## config.mk

```make
export PLATFORM = ihp-sg13g2
export DESIGN_NAME = isq
export DESIGN_NICKNAME = d
export VERILOG_FILES = /design/src/rtl/isq.sv
export SDC_FILE = /design/constraint.sdc
export NUM_CORES = 1
export LEC_CHECK = 0
export ABC_CLOCK_PERIOD_IN_PS = 1600
export BUFFER_PORTS_ARGS = -buffer_cell sg13g2_buf_2
export CAP_MARGIN = 20
export CORE_MARGIN = 20
export CORE_UTILIZATION = 35
export CTS_CLUSTER_SIZE = 8
export DETAILED_ROUTE_END_ITERATION = 10
export PLACE_DENSITY_LB_ADDON = 0.08
export SLEW_MARGIN = 20
export SYNTH_ARGS = -nofsm -noshare
export SYNTH_HDL_FRONTEND = slang
export SYNTH_SLANG_ARGS = --single-unit
```

## constraint.sdc

```tcl
create_clock -name clk -period 1.6 [get_ports clk]
set_input_delay 0.16 -clock clk [delete_from_list [all_inputs] [get_ports clk]]
set_output_delay 0.16 -clock clk [all_outputs]
set_load 0.05 [all_outputs]
```

## src/rtl/isq.sv

```systemverilog
// Instruction sequencer: fetches an opcode plus up to three operand bytes,
// then steps the microcode index through EXEC until the decoder ends the instruction.
module isq (
  input  logic       clk,
  input  logic       rst,
  input  logic [7:0] mem_data,
  input  logic       mem_valid,
  output logic       mem_req,
  output logic       pc_inc,
  input  logic [1:0] len,
  input  logic       pc_ini,
  input  logic       pc_lrc,
  output logic [7:0] insn,
  output logic [7:0] d1,
  output logic [7:0] d2,
  output logic [7:0] d3,
  output logic [2:0] is,
  output logic       exec
);

  typedef enum logic [2:0] {
    IDLE      = 3'd0,
    FETCH_OP  = 3'd1,
    LEN       = 3'd2,
    FETCH_ARG = 3'd3,
    EXEC      = 3'd4
  } state_t;

  state_t     state;
  state_t     state_next;
  logic [1:0] cnt;
  logic [1:0] cnt_next;
  logic [1:0] len_q;
  logic       accept;
  logic       exec_end;

  assign accept   = mem_req && mem_valid;
  assign cnt_next = cnt + 2'd1;
  assign exec_end = pc_ini || pc_lrc || (is == 3'd7);

  always_ff @(posedge clk or negedge rst) begin
    if (!rst) begin
      state <= IDLE;
    end else begin
      state <= state_next;
    end
  end

  always_comb begin
    state_next = state;
    unique case (state)
      IDLE:      state_next = FETCH_OP;
      FETCH_OP:  if (accept) state_next = LEN;
      LEN:       state_next = (len == 2'd0) ? EXEC : FETCH_ARG;
      FETCH_ARG: if (accept && (cnt_next == len_q)) state_next = EXEC;
      EXEC:      if (exec_end) state_next = FETCH_OP;
      default:   state_next = IDLE;
    endcase
  end

  always_comb begin
    mem_req = 1'b0;
    exec    = 1'b0;
    unique case (state)
      FETCH_OP:  mem_req = 1'b1;
      FETCH_ARG: mem_req = 1'b1;
      EXEC:      exec    = 1'b1;
      default: begin
        mem_req = 1'b0;
        exec    = 1'b0;
      end
    endcase
  end

  // Byte capture, operand counter and held operand count.
  always_ff @(posedge clk or negedge rst) begin
    if (!rst) begin
      insn  <= 8'd0;
      d1    <= 8'd0;
      d2    <= 8'd0;
      d3    <= 8'd0;
      cnt   <= 2'd0;
      len_q <= 2'd0;
    end else begin
      if (state == FETCH_OP && accept) begin
        insn <= mem_data;
        d1   <= 8'd0;
        d2   <= 8'd0;
        d3   <= 8'd0;
        cnt  <= 2'd0;
      end
      if (state == LEN) begin
        len_q <= len;
      end
      if (state == FETCH_ARG && accept) begin
        unique case (cnt)
          2'd0:    d1 <= mem_data;
          2'd1:    d2 <= mem_data;
          2'd2:    d3 <= mem_data;
          default: d3 <= d3;
        endcase
        cnt <= cnt_next;
      end
    end
  end

  always_ff @(posedge clk or negedge rst) begin
    if (!rst) begin
      pc_inc <= 1'b0;
    end else begin
      pc_inc <= accept;
    end
  end

  // The step index only advances while staying in EXEC, so it is 0 on entry and everywhere else.
  always_ff @(posedge clk or negedge rst) begin
    if (!rst) begin
      is <= 3'd0;
    end else if (state == EXEC && state_next == EXEC) begin
      is <= is + 3'd1;
    end else begin
      is <= 3'd0;
    end
  end

endmodule
```

==> impl_metrics.py, run 1 <==
metrics = {
    "status": {
        "status": "completed",
    },
    "die": {
        "die_w_um": 139,
        "tapCellCount": 0,
        "start_util_pct": 37.1,
        "rows": 25,
        "ios": 53,
        "fp.dieH_um": 139,
        "core_area_um2": 9340,
        "dieArea_um2": 19500,
    },
    "layout": {
        "fill_cells": 594,
        "multiInputGateArea_um2": 1020,
        "n_antenna_cell": 0,
        "final_cell_area_um2": 3970,
        "drive_gt1_share_pct": 26.5,
        "fin_nets": 261,
        "final_cell_mix": "buf_2 (56), dfrbpq_1 (43), o21ai_1 (36), nand3_1 (29), inv_1 (17)",
        "final_common_cell": "buf_2",
        "regArea_um2": 2110,
        "area_delta_synth_final_pct": 14.7,
    },
    "grt": {
        "groute.usage.overall_pct": 5.03,
        "grtUsagemetal2_pct": 11.8,
        "grt_pass1_vias": 1557,
        "gr-total-overflow": 0,
        "gr-usage-metal3_pct": 8.64,
        "antenna_found_initial": 0,
        "top_usage_layer": "Metal2",
        "grtUsagemetal4_pct": 0,
        "grt_max_degree": 9,
        "grt_pass1_wl_um": 10500,
    },
    "clocking": {
        "cts_hold_buf": 0,
        "cts_sinks": 43,
        "cts-resized-gates": 0,
        "htreeDepth": 3,
        "cts_made_buffers": 9,
        "clkLatencyLatePin_ps": 230,
        "clockBufferDepth": 2,
        "post-cts-setup-buffers": 0,
        "cts_root_buffer": "buf_4",
        "clk_pin_slew_ps": 40,
        "cts_tree": "built",
    },
    "place": {
        "dpl_cell_area_um2": 3820,
        "place_ws_ps": 356,
        "gp_congestion": 0.510,
        "dp.final_hpwl_um": 5490,
        "port-buffer-count": 52,
    },
    "sta": {
        "rsz0062_at_grt": "false",
        "post-route-min-period_ps": 1260,
        "worst_pin_slew_ps": 423,
        "hold_viol": 0,
        "drv_fanout": 0,
        "setup_ws_ps": 342,
        "fmax_ghz": 0.795,
        "whs_ps": 134,
        "final-setup-viol-count": 0,
        "skew_ps": 2.79,
        "fin_crit_sh_pct": 78.6,
        "slew_viol_final": 0,
        "max-slew-margin-rel_pct": 83.1,
        "tns_ps": 0,
    },
    "synthesis": {
        "synth_top_area_share_pct": 60.8,
        "syn_nets": 190,
        "ys_ff_latch": 43,
        "yosys-top-cells-area": "dfrbpq_1 (61%), o21ai_1 (9.4%), nand3_1 (7.6%), buf_8 (2.7%), buf_16 (2.6%)",
        "avgSynthCellArea_um2": 19.8,
        "post_synth_inst_count": 175,
        "yosysSeqAreaShare_pct": 60.8,
        "synth_top_area_cell": "dfrbpq_1",
        "synth_area_um2": 3460,
        "synth_cell_types": 20,
        "yosysWarnings": 1,
    },
    "routing": {
        "drtAntennaViolNets": 0,
        "viasPerCell": 5.86,
        "vias": 1459,
        "drt-initial-drc-count": 80,
        "first_pass_iters": 4,
        "wl_per_cell_um": 27.3,
        "wl_um": 6800,
        "detail_route.drc_violations": 0,
    },
    "critical_path": {
        "worstSetupStartpointType": "flip-flop",
        "critPathBufInv": 1,
        "critPathRequiredTime_ps": 1700,
        "critPathCaptureType": "flip-flop",
        "cpLargestDelayFamily": "simple AND/OR/NAND/NOR gates",
        "max_stage_delay_ps": 410,
        "crit_path_top_delay_cell": "nand4_1",
        "arrival_ps": 1360,
        "crit_chain": "nor2b_2, nand4_1, buf_2, o21ai_1",
        "path_max_fanout": 8,
        "critPathKind": "flip-flop to flip-flop",
    },
    "pwr": {
        "p_leak_nw": 350,
        "finalPower_mw": 4.03,
        "ir_drop_mv": 8.55,
        "power_density_nw_per_um2": 1010,
    },
    "run": {
        "cap_violations": 0,
    },
    "hold_path": {
        "hold_class": "input port to flip-flop",
    },
}
## path summary, 6_finish.rpt
| path | startpoint | endpoint | slack, ps | depth (start not counted) |
|---|---|---|---|---|
| worst max-delay path | state[0] | d1[6] | 340 | 4 |
| worst min-delay path | len[1] | len_q[1] | 130 | 2 |
| worst max register to register | state[0] | d1[6] | 340 | 4 |
| worst min register to register | insn[2] | insn[2] | 290 | 2 |
| max in group asynchronous | rst | d1[5] | 1000 | 3 |
| min in group asynchronous | rst | is[2] | 150 | 1 |
## state kept, by name (all words and copies together) (netlist names)
register  flops
pc_inc        1
state         3
is            3
d3            8
cnt           2
len_q         2
d1            8
d2            8
insn          8
## cells in the mapped netlist, drive strengths merged
cell type	n
mux2	3
nand3b	4
o21ai	36
a22oi	2
nand2b	4
nor2b	5
nand2	9
dfrbpq	43
a21oi	1
xnor2	2
inv	12
nor4	1
nand4	4
nor2	7
and2	1
buf	12
nand3	29
## stage by stage
step	instances	util, %
floorplan	175	-
global placement	235	40.8
detailed placement	235	40.8
CTS	249	42.5
global route	249	42.5
finish	249	42.5
## routing by layer
| layer | up-vias | wire length (µm) |
|---|---|---|
| Metal5 | - | 0 |
| Metal4 | 0 | 25 |
| Metal3 | 8 | 3400 |
| Metal2 | 673 | 3370 |
| Metal1 | 778 | - |
## cells by family (layout without fill, tap and decap cells)
logic type / Yosys count / count (layout) / synth area share [%]
buffers and inverters: 24 / 98 / 9.74
DFF: 43 / 43 / 60.8
xor gates and xnor gates: 2 / 2 / 0.838
and+or+nand+nor: 64 / 64 / 16.7
muxes: 3 / 3 / 1.57
AOI/OAI and AO/OA: 39 / 39 / 10.3
## layout make-up
| type | instances | share of cell area (%) |
|---|---|---|
| clock inverter | 5 | 0.685 |
| multi-input combinational | 108 | 25.7 |
| sequential | 43 | 53.0 |
| inverter | 12 | 1.64 |
| clock buffer | 9 | 3.29 |
| timing repair buffer | 72 | 15.7 |
## power breakdown
part / switching (mW) / internal [mW] / total [mW]
Sequential: 0.166 / 2.02 / 2.19
Clock: 0.240 / 0.216 / 0.456
Combinational: 0.957 / 0.426 / 1.38
Total: 1.36 / 2.66 / 4.03
No activity file was read; power rests on OpenSTA's default activity.
==> run 2, diff against run 1 <==
--- a/config.mk
+++ b/config.mk
@@ -5,7 +5,7 @@
 export SDC_FILE = /design/constraint.sdc
 export NUM_CORES = 1
 export LEC_CHECK = 0
-export ABC_CLOCK_PERIOD_IN_PS = 1600
+export ABC_CLOCK_PERIOD_IN_PS = 1300
 export BUFFER_PORTS_ARGS = -buffer_cell sg13g2_buf_2
 export CAP_MARGIN = 20
 export CORE_MARGIN = 20
==> constraint.sdc (replaced) <==
create_clock -name clk -period 1.3 [get_ports clk]
set_input_delay 0.13 -clock clk [delete_from_list [all_inputs] [get_ports clk]]
set_output_delay 0.13 -clock clk [all_outputs]
set_load 0.05 [all_outputs]
==> run 2 against run 1 <==
Compared with the run above:
- maximum frequency rose by 6.3%
- setup slack got worse by 220 ps
- via count is 0.82% lower
- core utilization up 0.39 points
- critical path type unchanged
- first-iteration DRC count decreased by 1.3%
- sequential share of layout area fell by 0.48 points
- clock power increased by 23%
- final cell count grew 1.2%
==> impl_metrics.py, run 2 (synthesis gave the netlist of run 1 again) <==
metrics = {
    "clocking": {
        "cts_made_buffers": 9,
        "cts_tree": "built",
        "cts_hold_buf": 0,
        "clk_pin_slew_ps": 50,
        "htreeDepth": 3,
        "post-cts-setup-buffers": 0,
        "cts_sinks": 43,
        "cts-resized-gates": 0,
        "cts_root_buffer": "buf_4",
        "clockBufferDepth": 2,
        "clkLatencyLatePin_ps": 230,
    },
    "grt": {
        "groute.usage.overall_pct": 5.00,
        "grt_max_degree": 9,
        "grt_pass1_vias": 1567,
        "antenna_found_initial": 0,
        "gr-total-overflow": 0,
        "grt_pass1_wl_um": 10400,
    },
    "sta": {
        "drv_fanout": 0,
        "worst_pin_slew_ps": 314,
        "slew_viol_final": 0,
        "skew_ps": 5.72,
        "final-setup-viol-count": 0,
        "post-route-min-period_ps": 1180,
        "fmax_ghz": 0.846,
        "hold_viol": 0,
        "fin_crit_sh_pct": 91.0,
        "tns_ps": 0,
        "max-slew-margin-rel_pct": 87.5,
        "rsz0062_at_grt": "false",
    },
    "die": {
        "rows": 25,
        "die_w_um": 139,
        "ios": 53,
        "fp.dieH_um": 139,
        "dieArea_um2": 19500,
        "start_util_pct": 37.1,
        "tapCellCount": 0,
        "core_area_um2": 9340,
    },
    "routing": {
        "viasPerCell": 5.74,
        "first_pass_iters": 4,
        "drtAntennaViolNets": 0,
        "wl_um": 6970,
        "drt-initial-drc-count": 79,
        "detail_route.drc_violations": 0,
        "wl_per_cell_um": 27.6,
        "vias": 1447,
    },
    "layout": {
        "regArea_um2": 2110,
        "n_antenna_cell": 0,
        "final_cell_area_um2": 4010,
        "drive_gt1_share_pct": 25.8,
        "final_cell_mix": "buf_2 (52), dfrbpq_1 (43), o21ai_1 (36), nand3_1 (29), buf_1 (20)",
        "multiInputGateArea_um2": 1020,
        "final_common_cell": "buf_2",
        "area_delta_synth_final_pct": 15.8,
        "fin_util_pct": 42.9,
        "fill_cells": 580,
        "fin_nets": 264,
    },
    "pwr": {
        "p_leak_nw": 351,
        "power_density_nw_per_um2": 1240,
        "ir_drop_mv": 13.2,
    },
    "critical_path": {
        "worstSetupStartpointType": "flip-flop",
        "critPathKind": "flip-flop to flip-flop",
        "critPathCaptureType": "flip-flop",
        "critPathRequiredTime_ps": 1400,
        "arrival_ps": 1280,
        "path_max_fanout": 7,
        "r2r_cells": 4,
    },
    "place": {
        "port-buffer-count": 52,
        "dpl_cell_area_um2": 3850,
        "dp.final_hpwl_um": 5510,
        "gp_congestion": 0.509,
    },
    "run": {
        "cap_violations": 0,
    },
    "hold_path": {
        "hold_class": "input port to flip-flop",
        "min_delay_path_depth": 2,
    },
    "status": {
        "status": "completed",
    },
}
[run 2: changes by cell type in the layout (fill, tap and decap cells not counted)]
| cell | before | now |
|---|---|---|
| buf_4 | 9 | 12 |
| buf_2 | 56 | 52 |
| buf_1 | 16 | 20 |
[run 2: layout make-up]
type,count,area share (%)
clock inverters,5,0.679
repair buffers,75,16.5
clock buffers,9,3.26
multi-input cells,108,25.4
flip-flops and latches,43,52.5
inverters,12,1.63
[run 2: routing by layer]
layer   track usage [%]  up-vias  wire (µm)
Metal4                0        0         36
Metal5                0        -          0
Metal2             11.8      647       3610
Metal3             8.59       12       3320
Metal1                -      788          -
[run 2: final timing paths]
| check | to | from | slack [ps] |
|---|---|---|---|
| worst max-delay path | d1[3] | state[0] | 120 |
| worst min-delay path | len_q[0] | len[0] | 110 |
| worst max register to register | d1[3] | state[0] | 120 |
| worst min register to register | d1[6] | d1[6] | 290 |
| max in group asynchronous | is[1] | rst | 740 |
| min in group asynchronous | d1[4] | rst | 140 |
[run 2: worst max-delay path, cell delays in order, from the launching register on]
cell and delay [ps]:
dfrbpq_1 230, nor2b_2 200, nand4_1 330, buf_1 190, o21ai_1 100
[run 2: per-stage QoR]
| stage | hold WS [ps] | std cells | setup slack [ps] | power (mW) |
|---|---|---|---|---|
| after floorplan | 227 | 175 | 236 | 4.00 |
| after global placement | 276 | 238 | 181 | 4.42 |
| after detailed placement | 280 | 238 | 133 | 4.46 |
| after CTS | 100 | 252 | 112 | 5.02 |
| after global routing | 89.0 | 252 | 45.8 | 5.21 |
| final | 106 | 252 | 117 | 4.97 |
[run 2: report_power, final]
part | switching [mW] | internal [mW] | total [mW]
registers | 0.204 | 2.49 | 2.69
clock network | 0.296 | 0.266 | 0.562
logic | 1.18 | 0.531 | 1.72
